### src/rtl/intdiv_sd2_divider_if.sv
// Handshake and data bundle for the signed SD2 divider.
interface intdiv_sd2_divider_if #(
  parameter int N = 4
);
  logic         in_valid;
  logic [N-1:0] x;
  logic [N-1:0] y;
  logic         out_valid;
  logic [N-1:0] z;
  logic [N-1:0] r;
  logic         div_by_zero;

  modport master (
    output in_valid, x, y,
    input  out_valid, z, r, div_by_zero
  );

  modport slave (
    input  in_valid, x, y,
    output out_valid, z, r, div_by_zero
  );
endinterface

### src/rtl/intdiv_sd2_divider.sv
// Signed N-bit divider: combinational non-restoring array on signed-digit radix-2
// partial remainders, one output register stage. Results follow Verilog "/" and "%".
module intdiv_sd2_divider #(
  parameter int N = 4
) (
  input  logic                clk,
  input  logic                rst_n,
  intdiv_sd2_divider_if.slave bus
);
  // Partial remainders never exceed 2*|y| <= 2^N in magnitude; two extra digits
  // keep that range unambiguous when read back modulo 2^W.
  localparam int W  = N + 2;
  localparam int DW = 2 * W;

  function automatic logic signed [2:0] sd2_val(input logic [1:0] d);
    logic signed [2:0] v;
    case (d)
      2'b00:        v = 3'sb000;
      2'b01, 2'b10: v = 3'sb001;
      2'b11:        v = 3'sb111;
      default:      v = 3'sb000;
    endcase
    return v;
  endfunction

  function automatic logic [1:0] sd2_enc(input logic signed [2:0] v);
    logic [1:0] d;
    case (v)
      3'sb001: d = 2'b01;
      3'sb111: d = 2'b11;
      default: d = 2'b00;
    endcase
    return d;
  endfunction

  // Divisor bit as a digit, negated when the row subtracts.
  function automatic logic signed [2:0] sd2_neg(input logic bbit, input logic sub);
    logic signed [2:0] v;
    if (!bbit) begin
      v = 3'sb000;
    end else if (sub) begin
      v = 3'sb111;
    end else begin
      v = 3'sb001;
    end
    return v;
  endfunction

  // Carry-free SD2 addition of +/-b: each position's transfer is chosen from the
  // sign of the position below, so every output digit stays within {-1,0,+1}.
  function automatic logic [DW-1:0] sd2_add(input logic [DW-1:0] s,
                                            input logic [W-1:0]  bext,
                                            input logic          sub);
    logic signed [2:0] t;
    logic signed [2:0] c;
    logic signed [2:0] w;
    logic signed [2:0] cin;
    logic              lo_nonneg;
    logic [DW-1:0]     res;
    res       = {DW{1'b0}};
    cin       = 3'sb000;
    lo_nonneg = 1'b1;
    for (int k = 0; k < W; k++) begin
      t = sd2_val(s[2*k +: 2]) + sd2_neg(bext[k], sub);
      case (t)
        3'sb010: begin c = 3'sb001; w = 3'sb000; end
        3'sb110: begin c = 3'sb111; w = 3'sb000; end
        3'sb001: begin
          if (lo_nonneg) begin c = 3'sb001; w = 3'sb111; end
          else           begin c = 3'sb000; w = 3'sb001; end
        end
        3'sb111: begin
          if (lo_nonneg) begin c = 3'sb000; w = 3'sb111; end
          else           begin c = 3'sb111; w = 3'sb001; end
        end
        default: begin c = 3'sb000; w = 3'sb000; end
      endcase
      res[2*k +: 2] = sd2_enc(w + cin);
      cin           = c;
      lo_nonneg     = ~t[2];
    end
    return res;
  endfunction

  // Two's-complement value of a digit vector (modulo 2^W).
  function automatic logic [W-1:0] sd2_to_tc(input logic [DW-1:0] p);
    logic [W-1:0] pos;
    logic [W-1:0] neg;
    for (int k = 0; k < W; k++) begin
      pos[k] = (p[2*k +: 2] == 2'b01) || (p[2*k +: 2] == 2'b10);
      neg[k] = (p[2*k +: 2] == 2'b11);
    end
    return pos - neg;
  endfunction

  // N rows on magnitudes; returns {quotient, raw final remainder}. A row's
  // remainder sign equals the restoring remainder's sign, so quotient bits are exact.
  function automatic logic [N+W-1:0] sd2_array(input logic [N-1:0] a,
                                               input logic [N-1:0] b);
    logic [DW-1:0] p;
    logic [W-1:0]  pv;
    logic [N-1:0]  q;
    logic [W-1:0]  bext;
    bext = W'(b);
    p    = {DW{1'b0}};
    pv   = {W{1'b0}};
    q    = {N{1'b0}};
    for (int j = N - 1; j >= 0; j--) begin
      p    = sd2_add({p[DW-3:0], 1'b0, a[j]}, bext, ~pv[W-1]);
      pv   = sd2_to_tc(p);
      q[j] = ~pv[W-1];
    end
    return {q, pv};
  endfunction

  logic         sx_s;
  logic         sy_s;
  logic         dbz_s;
  logic [N-1:0] a_s;
  logic [N-1:0] b_s;
  logic [N-1:0] q_s;
  logic [W-1:0] praw_s;
  logic [N-1:0] rmag_s;
  logic [N-1:0] z_d_s;
  logic [N-1:0] r_d_s;

  logic         out_valid_r;
  logic         dbz_r;
  logic [N-1:0] z_r;
  logic [N-1:0] r_r;

  assign sx_s  = bus.x[N-1];
  assign sy_s  = bus.y[N-1];
  assign dbz_s = (bus.y == {N{1'b0}});
  // -2^(N-1) maps onto itself, which is its correct unsigned magnitude.
  assign a_s   = sx_s ? -bus.x : bus.x;
  assign b_s   = sy_s ? -bus.y : bus.y;

  assign {q_s, praw_s} = sd2_array(a_s, b_s);

  // Correction row: a negative raw remainder (including -|y|) gets |y| added back.
  assign rmag_s = N'(praw_s + (praw_s[W-1] ? W'(b_s) : {W{1'b0}}));

  // Sign restoration of quotient and remainder, with the divide-by-zero override.
  always_comb begin
    z_d_s = {N{1'b0}};
    r_d_s = {N{1'b0}};
    if (dbz_s) begin
      z_d_s = {N{1'b1}};
      r_d_s = bus.x;
    end else begin
      if (sx_s ^ sy_s) begin
        z_d_s = -q_s;
      end else begin
        z_d_s = q_s;
      end
      if (sx_s) begin
        r_d_s = -rmag_s;
      end else begin
        r_d_s = rmag_s;
      end
    end
  end

  // Output register stage; results hold while no new sample arrives.
  always_ff @(posedge clk or negedge rst_n) begin
    if (!rst_n) begin
      out_valid_r <= 1'b0;
      dbz_r       <= 1'b0;
      z_r         <= {N{1'b0}};
      r_r         <= {N{1'b0}};
    end else begin
      out_valid_r <= bus.in_valid;
      if (bus.in_valid) begin
        dbz_r <= dbz_s;
        z_r   <= z_d_s;
        r_r   <= r_d_s;
      end
    end
  end

  assign bus.out_valid   = out_valid_r;
  assign bus.div_by_zero = dbz_r;
  assign bus.z           = z_r;
  assign bus.r           = r_r;
endmodule

### src/flat_wrapper.sv
// flat-port wrapper written by rule: the top's interface ports become plain ports
module intdiv_sd2_divider_flat 
#(
  parameter int N = 4
)
  (clk, rst_n, bus_in_valid, bus_x, bus_y, bus_out_valid, bus_z, bus_r, bus_div_by_zero);
  intdiv_sd2_divider_if #(.N(N)) bus_i ();
  input  logic clk;
  input  logic rst_n;
  input wire logic [$bits(bus_i.in_valid)-1:0] bus_in_valid;
  input wire logic [$bits(bus_i.x)-1:0] bus_x;
  input wire logic [$bits(bus_i.y)-1:0] bus_y;
  output wire logic [$bits(bus_i.out_valid)-1:0] bus_out_valid;
  output wire logic [$bits(bus_i.z)-1:0] bus_z;
  output wire logic [$bits(bus_i.r)-1:0] bus_r;
  output wire logic [$bits(bus_i.div_by_zero)-1:0] bus_div_by_zero;
  assign bus_i.in_valid = bus_in_valid;
  assign bus_i.x = bus_x;
  assign bus_i.y = bus_y;
  assign bus_out_valid = bus_i.out_valid;
  assign bus_z = bus_i.z;
  assign bus_r = bus_i.r;
  assign bus_div_by_zero = bus_i.div_by_zero;
  intdiv_sd2_divider #(.N(N)) u_core (.clk(clk), .rst_n(rst_n), .bus(bus_i));
endmodule
### config.mk
export PLATFORM = asap7
export DESIGN_NAME = intdiv_sd2_divider_flat
export DESIGN_NICKNAME = d
export VERILOG_FILES = /design/src/rtl/intdiv_sd2_divider_if.sv /design/src/rtl/intdiv_sd2_divider.sv /design/src/flat_wrapper.sv
export SDC_FILE = /design/constraint.sdc
export NUM_CORES = 1
export LEC_CHECK = 0
export BUFFER_PORTS_ARGS = -buffer_cell BUFx2_ASAP7_75t_R
export CORE_ASPECT_RATIO = 2
export CORE_MARGIN = 0.75
export CORE_UTILIZATION = 49
export CORNER = WC
export CTS_CLUSTER_DIAMETER = 50
export DETAILED_ROUTE_END_ITERATION = 8
export PLACE_DENSITY = 0.72
export SLEW_MARGIN = 40
export SYNTH_ARGS = -nofsm -noshare
export SYNTH_HDL_FRONTEND = slang
export SYNTH_SLANG_ARGS = --single-unit
### constraint.sdc
# times in ps, capacitances in fF
create_clock -name clk -period 1250 [get_ports clk]
set_input_delay 250 -clock clk [delete_from_list [all_inputs] [get_ports clk]]
set_output_delay 250 -clock clk [all_outputs]
set_load 1 [all_outputs]
======== Word level (Yosys, flattened, before mapping) ========
Index checks and enable logic that the tools add are counted.
storage, ports and cells
  input bits .............................. 11
  register bits ........................... 10
  logic and storage cells ................. 487
  memories kept ........................... 0
  output and inout bits ................... 10
  bits in read-only memories .............. 0
  memory bits (writable) .................. 0
  latch bits .............................. 0
operators by class
  muxes and demuxes ....................... 157
  $lt $le $gt $ge ......................... 0
  multiply operators ...................... 0
  shift-type cells ........................ 0
  bitwise operators ....................... 9
  div/mod/pow operators ................... 0
  add/subtract/negate cells ............... 40
  reductions and logical operators ........ 80
  equal/unequal tests ..................... 197
operators by type and width
  operator                                                          count
  3-bit two-way mux                                                 74
  3-bit == test (second input constant)                             64
  3-bit one-hot mux with 4 select lines                             15
  3-bit by 1-bit == test with 1-bit output (second input constant)  45
  3-bit one-hot mux with 3 select lines                             15
  3-bit adder                                                       31
  2-bit == test (second input constant)                             46
  2-bit one-hot mux with 2 select lines                             23
  2-bit OR reduction                                                41
  3-bit by 2-bit == test with 1-bit output (second input constant)  19
  3-bit one-hot mux with 2 select lines                             8
  2-bit by 1-bit == test with 1-bit output (second input constant)  23
  2-bit zero test                                                   15
  4-bit two-way mux                                                 7
  1-bit logical OR                                                  23
  6-bit subtractor                                                  3
  4-bit negation                                                    4
  1-bit two-way mux                                                 15
  1-bit NOT                                                         8
  5-bit by 5-bit subtractor with 6-bit output                       1
  4-bit adder                                                       1
  4-bit zero test                                                   1
  1-bit bitwise XOR                                                 1

======== Logic depth before layout (Yosys ltp) ========
Gate-level depths: netlist of the first run.
  depth after elaboration ................. 55
  gate-level depth with buffers ........... 22
  mapped depth without buffers ............ 20

======== Least setup slack after synthesis of the first run ========
No wires, ideal clock.
  kind .................................... input to register
  start point ............................. input bus_x[0]
  end point ............................... register u_core.r_r[2] (netlist: u_core.bus.r[2])
  setup slack ............................. 5.9 ps
  stages .................................. 21
  arrival ................................. 1207.3 ps
  setup time .............................. 36.8 ps
  data required time ...................... 1213.2 ps
  buffers on the path ..................... 2
  cells stage by stage .................... BUFx6f OA21x2 AO21x1 XNOR2x2 AO32x1 OA31x2 OA211x2 OR2x2 BUFx6f OA33x2 OA211x2 AO211x2 OA21x2 NOR2x1 AND2x2 FAx1 AND3x1 OA211x2 AO211x2 XNOR2x1 AOI21x1
on the way
  longest elaborated chain between the ends .. 55
  elaborated cells on any way between the ends .. 412
  classes of those cells .................. add/sub: 37; eq/ne: 169; mux: 134; bitwise: 4; reduce/logical: 68
ends and longest elaborated chain
  item                                                                                                  RTL line                   RTL
  start: declaration                                                                                    flat_wrapper.sv:11         input wire logic [$bits(bus_i.x)-1:0] bus_x;
  4-bit negation                                                                                        intdiv_sd2_divider.sv:136  assign a_s = sx_s ? -bus.x : bus.x;
  4-bit two-way mux (*)                                                                                 intdiv_sd2_divider.sv:136
  1-bit NOT                                                                                             intdiv_sd2_divider.sv:17   case (d)
  3-bit one-hot mux with 2 select lines                                                                 intdiv_sd2_divider.sv:17
  3-bit adder                                                                                           intdiv_sd2_divider.sv:64   t = sd2_val(s[2*k +: 2]) + sd2_neg(bext[k], sub);
  3-bit by 2-bit == test with 1-bit output or 3-bit by 1-bit == test with 1-bit output (tied branches)  intdiv_sd2_divider.sv:65   case (t)
  2-bit OR reduction (no source line)                                                                   -
  3-bit one-hot mux with 2 select lines                                                                 intdiv_sd2_divider.sv:65
  [... 39 more ...]                                                                                     -
  2-bit by 1-bit == test with 1-bit output or 2-bit == test (tied branches)                             intdiv_sd2_divider.sv:90   pos[k] = (p[2*k +: 2] == 2'b01) || (p[2*k +: 2] == 2'b10);
  1-bit logical OR                                                                                      intdiv_sd2_divider.sv:90
  6-bit subtractor (*)                                                                                  intdiv_sd2_divider.sv:93   return pos - neg;
  4-bit two-way mux                                                                                     intdiv_sd2_divider.sv:142  assign rmag_s = N'(praw_s + (praw_s[W-1] ? W'(b_s) : {W{1'b0}}));
  4-bit adder (*)                                                                                       intdiv_sd2_divider.sv:142
  4-bit negation                                                                                        intdiv_sd2_divider.sv:158  r_d_s = -rmag_s;
  4-bit two-way mux (*)                                                                                 intdiv_sd2_divider.sv:157  if (sx_s) begin
  4-bit two-way mux (*)                                                                                 intdiv_sd2_divider.sv:148  if (dbz_s) begin
  end signal: assignment                                                                                intdiv_sd2_divider.sv:171  r_r <= {N{1'b0}};
  end signal: assignment                                                                                intdiv_sd2_divider.sv:177  r_r <= r_d_s;
  end: declaration                                                                                      intdiv_sd2_divider.sv:130  logic [N-1:0] r_r;
Mark *: on every way between the ends. The rest lies on a longest branch, timed or not. The select of a mux whose other input is x is not followed.
A chain may end at the register's enable or synchronous reset.

======== Final worst setup path of the first run ========
  start point ............................. input bus_x[2]
  end point ............................... register u_core.r_r[3] (netlist: u_core.bus.r[3])
Same word-level chain as after synthesis.

==> run_results.csv, run 1 <==
group,metric,value,unit
clocking,clock-sinks,10,
yosys,synth-warning-count,1,
layout,final_common_cell,"BUFx2",
layout,final_cell_mix,"BUFx2, INVx1, XNOR2x2, NOR2x1, AND2x2",
yosys,postSynthAreaPerCell,0.121,um2
yosys,yosys.area_share.simple,29.5,%
clocking,numCtsBuffers,3,
run,max-cap-violations,0,
setup_path,cp_data_arrival_time,1227,ps
floorplan,die_area,86.9,um2
clocking,cts_setup_buffers,0,
setup_path,worst-setup-path-type,"primary input to flop",
global_route,grt_usage,9.20,%
floorplan,die_height,12.5,um
clocking,h-tree-depth,1,
setup_path,path_cells,"BUFx2 > INVx1 > AND3x1 > OR3x1 > OA211x2 > XNOR2x2 > AOI211x1 > AO31x2 > AO221x1 > AO32x1 > OA21x2 > OA21x2 > NOR2x1 > AND2x2 > FAx1 > XOR2x2 > XNOR2x2 > XNOR2x2 > XOR2x2 > NAND2x1 > OA31x2",
timing,fmax,0.841,GHz
global_route,overflow,0,
layout,diodes,0,
global_route,grt_max_degree,13,
route,detail-route-antenna-nets,0,
placement,hpwl,566,um
global_route,grt_pass1_vias,2285,
setup_path,max_stage_delay,78,ps
yosys,synthTopCellsByArea,"DFFASRHQNx1, XNOR2x2, NOR2x1",
setup_path,cp.required,1287,ps
layout,post-route-util,58.5,%
clocking,worstSkewPairLatency,67,ps
run_status,status,"finished, final reports clean",
setup_path,cp_slowest_cell,"AND3x1",
timing,clock_skew,0,ps
timing,hold_viol,0,
setup_path,worstSetupEndpointType,"flop",
global_route,grt_pass1_wl,1010,um
floorplan,die_width,6.98,um
timing,rsz0062_at_grt,"no",
timing,period_share,95.2,%
layout,nets,302,
clocking,cts_buffer_depth,2,
route,drc,0,
power,powerDensity,2570,nW/um2
clocking,cts_resized,0,
clocking,clk_pin_slew_worst_paths,22,ps
route,wire_per_inst,1.71,um
yosys,synth_top_area_cell,"DFFASRHQNx1",
layout,n_fill_cell,366,
timing,setup_viol,0,
timing,tightest_slew,148,ps
power,ir_drop,1490,uV
layout,drive_above_1_share,48.1,%
placement,place.gp.congestion,0.560,
clocking,cts_tree,"done",
yosys,synth_cell_types,40,
route,firstDrtPassIters,2,
layout,stdcell_count,369,
yosys,synth-xor-area-share,13.8,%
setup_path,start_kind,"primary input",
yosys,synthCells,243,
route,wl,632,um
yosys,synth.cell_area,29.4,um2
route,vias,2293,
placement,port-buffer-count,20,
route,viasPerCell,6.21,
yosys,synth_comb_area_leader,"compound AO/OA/AOI/OAI gates",
worst_hold_path,hp-class,"flop to flop",
layout,area_delta_synth_final,17.3,%
yosys,synthDominantCellAreaShare,12.9,%
setup_path,rrSetupSlack,1037,ps
floorplan,start_util,49.9,%
power,p_leak,322,nW
floorplan,rows,40,
timing,layout_min_cycle_time,1190,ps
yosys,synth_compound_area_share,34.2,%
setup_path,path_common_cell,"XNOR2x2",
clocking,ctsHoldBuffers,0,
timing,finalMaxSlewViolations,0,
placement,dp_cells,365,
setup_path,path_max_fanout,8,
clocking,root_buffer,"BUFx4",
yosys,synthAdderAreaFrac,0.694,%
floorplan,coreArea,58.9,um2
route,first_iter_violations,32,
timing,relSlewSlack,53.8,%
yosys,ys_seq_elements,10,
yosys,ys_seq_area_share,12.9,%
floorplan,boundaryPins,21,
-- flip-flops by register name, summed over array words and instances, names as in the netlist --
signal and flops:
u_core.bus.z 4, u_core.bus.r 4, u_core.bus.div_by_zero 1, u_core.bus.out_valid 1
-- where the power goes --
part / switching (mW) / internal (mW) / leakage (nW)
Clock: 0.00236 / 0.00544 / 8.25
Sequential: 0.00129 / 0.0109 / 25.0
Combinational: 0.0327 / 0.0356 / 289
-- synth_stat cells (all sizes together) --
master	instances
NAND2	12
AOI21	5
OA22	1
OR2	7
BUF	11
OAI21	4
AO221	3
AO32	2
OA33	1
AND2	16
AOI22	1
AOI211	4
AND4	7
AO211	4
AO21	12
OR3	11
NOR2	20
AO31	3
DFFASRHQN	10
NAND3	3
XNOR2	22
OA31	5
OA21	15
AO33	1
OA222	1
XOR2	3
TIEHI	1
OA211	10
AO22	3
INV	27
FA	1
OR4	6
AND3	11
-- layer usage --
layer  track usage (%)  wire (um)  vias up
M4                1.06         22       16
M5                1.96         12        0
M7                   0          0        -
M6                   0          0        0
M1                   -          -      941
M3                26.8        432       91
M2                12.9        163     1245
-- final timing paths --
kind                                             start                           to  depth (start not counted)
max                                           bus_x[2]  u_core.bus.r[3]$_DFFE_PN0P_                         21
min                        u_core.bus.z[2]$_DFFE_PN0P_  u_core.bus.z[2]$_DFFE_PN0P_                          1
max reg2reg                u_core.bus.r[3]$_DFFE_PN0P_  u_core.bus.r[3]$_DFFE_PN0P_                          3
min reg2reg                u_core.bus.z[2]$_DFFE_PN0P_  u_core.bus.z[2]$_DFFE_PN0P_                          1
max in group asynchronous                        rst_n  u_core.bus.z[2]$_DFFE_PN0P_                          1
min in group asynchronous                        rst_n  u_core.bus.r[3]$_DFFE_PN0P_                          1
-- logic make-up after synthesis --
group,after synthesis
adder cells (fa/ha/maj),1
flip-flops,10
buffers and inverters,38
AND/OR/NAND/NOR,93
AO/OA/AOI/OAI,75
XOR/XNOR,25
other,1
-- metrics by stage --
stage          setup slack [ps]  total power, mW  TNS, ps  cell area (um2)  hold slack [ps]
2_1_floorplan              5.85           0.0710        0             29.8             87.5
3_3_place_gp              0.394           0.0803        0             34.0             92.4
3_5_place_dp              -6.83           0.0808    -7.46             34.0             92.9
4_1_cts                    65.7           0.0887        0             34.5             92.7
5_1_grt                    37.0           0.0921        0             34.5             98.8
6_report                   60.3           0.0886        0             34.5             93.0
-- critical path, delay by kind of cell --
kind	cells	cell delay, ps
XOR/XNOR	5	262
buffers and inverters	2	86
AO/OA/AOI/OAI	8	386
AND/OR/NAND/NOR	5	198
adder cells (fa/ha/maj)	1	41
-- area by class of cell --
cell class / count / area [um2] / share of cell area, %
Clock buffer: 4 / 0.481 / 1.40
Inverter: 27 / 1.22 / 3.55
Multi-Input combinational cell: 194 / 23.0 / 66.6
Sequential cell: 10 / 3.79 / 11.0
Tap cell: 80 / 2.33 / 6.77
Tie cell: 10 / 0.437 / 1.27
Timing Repair Buffer: 44 / 3.24 / 9.39
Power figures use the tool's default switching activity.
==> run 2, diff against run 1 <==
Settings changed: ABC_AREA set to 1.
==> run 2 against run 1 <==
Effect of this change:
- sequential share of layout area fell by 3.0 points
- area after synthesis grew 7.9%
- non-clock buffer count grew 93
- sequential power about the same
- total power increased by 50%
- critical endpoint is now u_core.bus.r[2]$_DFFE_PN0P_
==> run_results.csv, run 2 <==
group,metric,value,unit
floorplan,die_width,7.19,um
yosys,synthArstFlopShare,100,%
floorplan,die_area,92.6,um2
yosys,synthTopCellsByArea,"OAI21x1, XOR2x2, DFFASRHQNx1",
global_route,grt_pass1_vias,2723,
layout,diodes,0,
layout,drive_above_1_share,49.8,%
timing,rsz0062_at_grt,"yes",
route,firstDrtPassIters,3,
floorplan,boundaryPins,21,
worst_hold_path,min_path_cells,1,
setup_path,cp_slowest_cell,"XOR2x2",
timing,fmax,0.801,GHz
worst_hold_path,hold_end,"u_core.bus.r[3]$_DFFE_PN0P_",
placement,place.gp.congestion,0.531,
global_route,grt_pass1_wl,1110,um
route,viasPerCell,5.33,
clocking,ctsHoldBuffers,0,
route,detail-route-antenna-nets,0,
timing,tightest_slew,118,ps
clocking,root_buffer,"BUFx4",
setup_path,cp.required,1289,ps
yosys,synth-warning-count,1,
layout,area_delta_synth_final,48.7,%
yosys,synth_top_area_cell,"OAI21x1",
setup_path,path_common_cell,"OAI21x1",
yosys,synth_flop_cell,"DFFASRHQNx1",
layout,nets,445,
global_route,grt_max_degree,13,
setup_path,cp_data_arrival_time,1287,ps
setup_path,path_max_fanout,6,
yosys,synthCells,288,
power,p_leak,492,nW
clocking,cts_tree,"done",
run_status,status,"finished, final reports clean",
timing,clock_skew,0,ps
yosys,synth.cell_area,31.7,um2
power,powerDensity,2820,nW/um2
layout,final_common_cell,"BUFx2",
worst_hold_path,hp-class,"flop to flop",
timing,hold_viol,0,
placement,port-buffer-count,20,
clocking,cts_buffer_depth,2,
timing,setup_viol,0,
yosys,ys_seq_area_share,11.9,%
floorplan,die_height,12.9,um
clocking,h-tree-depth,1,
setup_path,worst-setup-path-type,"primary input to flop",
setup_path,rrSetupSlack,1060,ps
power,ir_drop,2970,uV
timing,finalMaxSlewViolations,0,
timing,timing.hold.ws,83.1,ps
clocking,clock-sinks,10,
timing,relSlewSlack,63.2,%
setup_path,reg2regPathDepth,3,
floorplan,coreArea,62.8,um2
setup_path,r2r_start,"u_core.bus.z[2]$_DFFE_PN0P_",
yosys,ys_seq_elements,10,
route,vias,2740,
clocking,numCtsBuffers,3,
global_route,overflow,0,
layout,final_area,47.2,um2
timing,period_share,99.9,%
clocking,clk_pin_slew_worst_paths,22,ps
layout,n_fill_cell,314,
layout,post-route-util,75.1,%
floorplan,start_util,50.5,%
placement,dp_cells,482,
route,drc,0,
setup_path,r2r-end,"u_core.bus.z[2]$_DFFE_PN0P_",
clocking,worstSkewPairLatency,68,ps
run,max-cap-violations,0,
global_route,grt_usage,9.31,%
placement,hpwl,582,um
yosys,yosysMostFrequentCell,"INVx1",
floorplan,rows,41,
route,first_iter_violations,15,
yosys,postSynthAreaPerCell,0.110,um2
yosys,synth_commonest_cells,"INVx1, OAI21x1, NAND2x1, NOR2x1, AOI21x1",
yosys,synth_cell_types,31,
worst_hold_path,holdCritStartpoint,"u_core.bus.r[3]$_DFFE_PN0P_",
yosys,synthDominantCellAreaShare,14.7,%
route,wire_per_inst,1.36,um
setup_path,start_kind,"primary input",
layout,stdcell_count,514,
power,total_power,0.133,mW
route,wl,698,um
placement,place_area,42.4,um2
layout,final_cell_mix,"BUFx2, INVx1, OAI21x1, NOR2x1, NAND2x1",
setup_path,max_stage_delay,68,ps
timing,layout_min_cycle_time,1248,ps
setup_path,worstSetupEndpointType,"flop",
## run 2: cell type report
type | count | area (um2) | share of cell area, %
clock buffer | 4 | 0.481 | 1.02
sequential | 10 | 3.79 | 8.04
tie | 10 | 0.437 | 0.927
timing repair buffer | 137 | 11.6 | 24.5
multi-input combinational | 214 | 25.7 | 54.5
inverter | 57 | 2.77 | 5.87
tap | 82 | 2.39 | 5.07
## run 2: logic make-up after synthesis
| group | count (synthesis) | synth area share (%) |
|---|---|---|
| other | 1 | 0.138 |
| buffers and inverters | 63 | 10.1 |
| flip-flops | 10 | 11.9 |
| XOR/XNOR | 25 | 12.6 |
| AND/OR/NAND/NOR | 108 | 35.2 |
| adder cells (fa/ha/maj) | 1 | 0.643 |
| AO/OA/AOI/OAI | 80 | 29.3 |
## run 2: critical path, delay by kind of cell
kind	cells	cell delay, ps
and+or+nand+nor	14	345
AOI/OAI and AO/OA	11	322
buffers and inverters	8	209
xor gates and xnor gates	2	113
adders and majority gates	1	42
## run 2: what timing repair did
| action | in CTS | in global routing |
|---|---|---|
| setup endpoints to repair | 3 | 3 |
| setup buffers | 10 | 18 |
| gates resized for setup | 16 | 27 |
| pin swaps | 31 | 54 |
## run 2: report_power, final
part | total (mW) | internal [mW] | switching (mW)
registers | 0.0120 | 0.0108 | 0.00114
logic | 0.113 | 0.0551 | 0.0574
clock network | 0.00807 | 0.00545 | 0.00262
## run 2: through the flow
step / TNS (ps) / setup WS (ps)
after floorplan: -346 / -132
after global placement: -271 / -97.6
after detailed placement: -323 / -115
after CTS: 0 / 0.0325
after global routing: -79.7 / -40.7
final: 0 / 1.53
## run 2: worst max-delay path by stage
stage / from / end / slack (ps) / depth (start not counted)
after floorplan: bus_y[3] / u_core.bus.r[3]$_DFFE_PN0P_ / -132 / 35
after global placement: bus_y[0] / u_core.bus.r[3]$_DFFE_PN0P_ / -98 / 36
after detailed placement: bus_y[0] / u_core.bus.r[3]$_DFFE_PN0P_ / -115 / 36
after CTS: bus_x[3] / u_core.bus.r[3]$_DFFE_PN0P_ / 0.03 / 37
after global routing: bus_x[1] / u_core.bus.r[3]$_DFFE_PN0P_ / -41 / 37
final: bus_x[1] / u_core.bus.r[2]$_DFFE_PN0P_ / 2 / 36
## run 2: per-layer routing
metal	vias to the layer above	GRT usage (%)	wire length, um
M1	1182	-	-
M2	1474	14.1	193
M3	70	26.3	464
M4	14	1.06	28
M5	0	1.66	12
M6	0	0	0
M7	-	0	0
==> run 3, diff against run 2 <==
Settings changed: CTS_BUF_LIST set to BUFx16f_ASAP7_75t_R.
==> run 3 against run 2 <==
Effect of this change:
- the run now ends with setup timing unresolved
- setup slack lost 26 ps
- first-iteration DRC count shrank 53%
- worst hold slack gained 0.88 ps
- final area grew 1.8%
- critical endpoint is now u_core.bus.r[3]$_DFFE_PN0P_
- largest power group unchanged
==> run_results.csv, run 3 (synthesis results as in run 2) <==
group,metric,value,unit
run_status,status,"complete, but fails checks",
run_status,violations,"setup timing",
timing,relSlewSlack,63.3,%
timing,tns,-46.3,ps
worst_hold_path,hp-class,"flop to flop",
route,viasPerCell,5.36,
placement,place.gp.congestion,0.531,
layout,nets,443,
route,drc,0,
clocking,numCtsBuffers,3,
layout,final_cell_mix,"BUFx2, INVx1, OAI21x1, NOR2x1, NAND2x1",
global_route,grt_pass1_wl,1180,um
setup_path,r2r-end,"u_core.bus.z[2]$_DFFE_PN0P_",
setup_path,cp.required,1263,ps
setup_path,r2r_start,"u_core.bus.z[2]$_DFFE_PN0P_",
timing,finalMaxSlewViolations,0,
timing,setup_viol,2,
setup_path,worst-setup-path-type,"primary input to flop",
worst_hold_path,hold_end,"u_core.bus.r[3]$_DFFE_PN0P_",
power,powerDensity,2960,nW/um2
clocking,cts_buffer_depth,2,
setup_path,cp_data_arrival_time,1288,ps
global_route,grt_usage,9.89,%
route,wire_per_inst,1.38,um
layout,n_fill_cell,281,
route,route.m3.wl,465,um
setup_path,max_stage_delay,69,ps
global_route,grt_max_degree,13,
placement,hpwl,582,um
route,dr_wl_m4,29,um
run,max-cap-violations,0,
worst_hold_path,holdCritStartpoint,"u_core.bus.r[3]$_DFFE_PN0P_",
power,ir_drop,2940,uV
setup_path,reg2regPathDepth,3,
route,first_iter_violations,7,
clocking,clock-sinks,10,
timing,timing.hold.ws,83.9,ps
timing,clock_skew,0,ps
power,p_leak,511,nW
layout,drive_above_1_share,50.0,%
global_route,grt_pass1_vias,2783,
floorplan,die_width,7.19,um
placement,dp_cells,482,
layout,final_common_cell,"BUFx2",
setup_path,rrSetupSlack,1058,ps
clocking,cts_tree,"done",
placement,port-buffer-count,20,
timing,hold_viol,0,
setup_path,path_max_fanout,6,
clocking,root_buffer,"BUFx16f",
floorplan,die_area,92.6,um2
timing,fmax,0.785,GHz
route,firstDrtPassIters,2,
timing,setup_ws,-24.6,ps
route,m2_length,194,um
route,vias,2745,
worst_hold_path,min_path_cells,1,
timing,rsz0062_at_grt,"yes",
route,wl,704,um
global_route,overflow,0,
layout,diodes,0,
setup_path,cp_slowest_cell,"XOR2x2",
timing,layout_min_cycle_time,1275,ps
timing,tightest_slew,118,ps
setup_path,cp-startpoint,"bus_y[1]",
timing,period_share,102,%
clocking,worstSkewPairLatency,48,ps
floorplan,die_height,12.9,um
layout,area_delta_synth_final,51.3,%
route,detail-route-antenna-nets,0,
clocking,clk_pin_slew_worst_paths,11,ps
floorplan,rows,41,
clocking,h-tree-depth,1,
setup_path,worstSetupEndpointType,"flop",
layout,stdcell_count,512,
floorplan,boundaryPins,21,
setup_path,path_common_cell,"OAI21x1",
setup_path,start_kind,"primary input",
floorplan,start_util,50.5,%
floorplan,coreArea,62.8,um2
run 3: changes by cell type in the layout (fill, tap and decap cells not counted), moves of 2 or more:
cell     previous run  this run
BUFx16f             0         3
BUFx4               3         0
BUFx12f             2         4
BUFx3              19        17
BUFx4f              3         1
run 3: layout make-up:
type                       instances  area, um2  area share (%)
multi-input combinational        214       25.9            53.9
timing repair buffer             135       11.7            24.4
sequential                        10       3.79            7.90
inverter                          57       2.81            5.86
tap                               82       2.39            4.98
clock buffer                       3      0.962            2.00
tie                               10      0.437           0.911
clock inverter                     1     0.0583           0.122
run 3: metrics by stage:
step | worst slack (ps) | power [mW] | instance area, um2 | utilization, %
after floorplan | -132 | 0.0881 | 32.3 | -
after global placement | -97.6 | 0.113 | 42.4 | 67.6
after detailed placement | -115 | 0.114 | 42.4 | 67.6
after CTS | -12.6 | 0.138 | 46.9 | 74.7
after global routing | -62.4 | 0.148 | 48.0 | 76.5
final | -24.6 | 0.142 | 48.0 | 76.5
run 3: repair_timing:
item                                    in CTS  in global routing
pin swaps                                   54                 28
hold buffers                                 0                  0
gates resized for setup                     44                 10
setup buffers                               18                  8
endpoints found under the setup margin       3                  3
run 3: critical path, delay by kind of cell:
family,cells,cell delay [ps]
AOI/OAI and AO/OA,17,451
xor gates and xnor gates,2,109
adders and majority gates,1,41
buffers and inverters,7,172
and+or+nand+nor,9,257
run 3: power by group:
group          internal, mW  total (mW)  switching, mW
clock network        0.0131      0.0168        0.00370
logic                0.0550       0.113         0.0579
registers            0.0109      0.0121        0.00115
run 3: worst max path at each step:
stage,end,depth (start not counted)
final,u_core.bus.r[3]$_DFFE_PN0P_,36
after global routing,u_core.bus.r[3]$_DFFE_PN0P_,36
after detailed placement,u_core.bus.r[3]$_DFFE_PN0P_,36
after floorplan,u_core.bus.r[3]$_DFFE_PN0P_,35
after global placement,u_core.bus.r[3]$_DFFE_PN0P_,36
after CTS,u_core.bus.r[3]$_DFFE_PN0P_,35
run 3: layer usage:
metal | track usage, % | part of all wire [%] | vias up
M5 | 1.97 | 2.0 | 0
M2 | 15.7 | 28 | 1483
M1 | - | - | 1176
M3 | 27.1 | 66 | 74
M4 | 1.30 | 4.1 | 12
M7 | 0 | 0 | -
M6 | 0 | 0 | 0
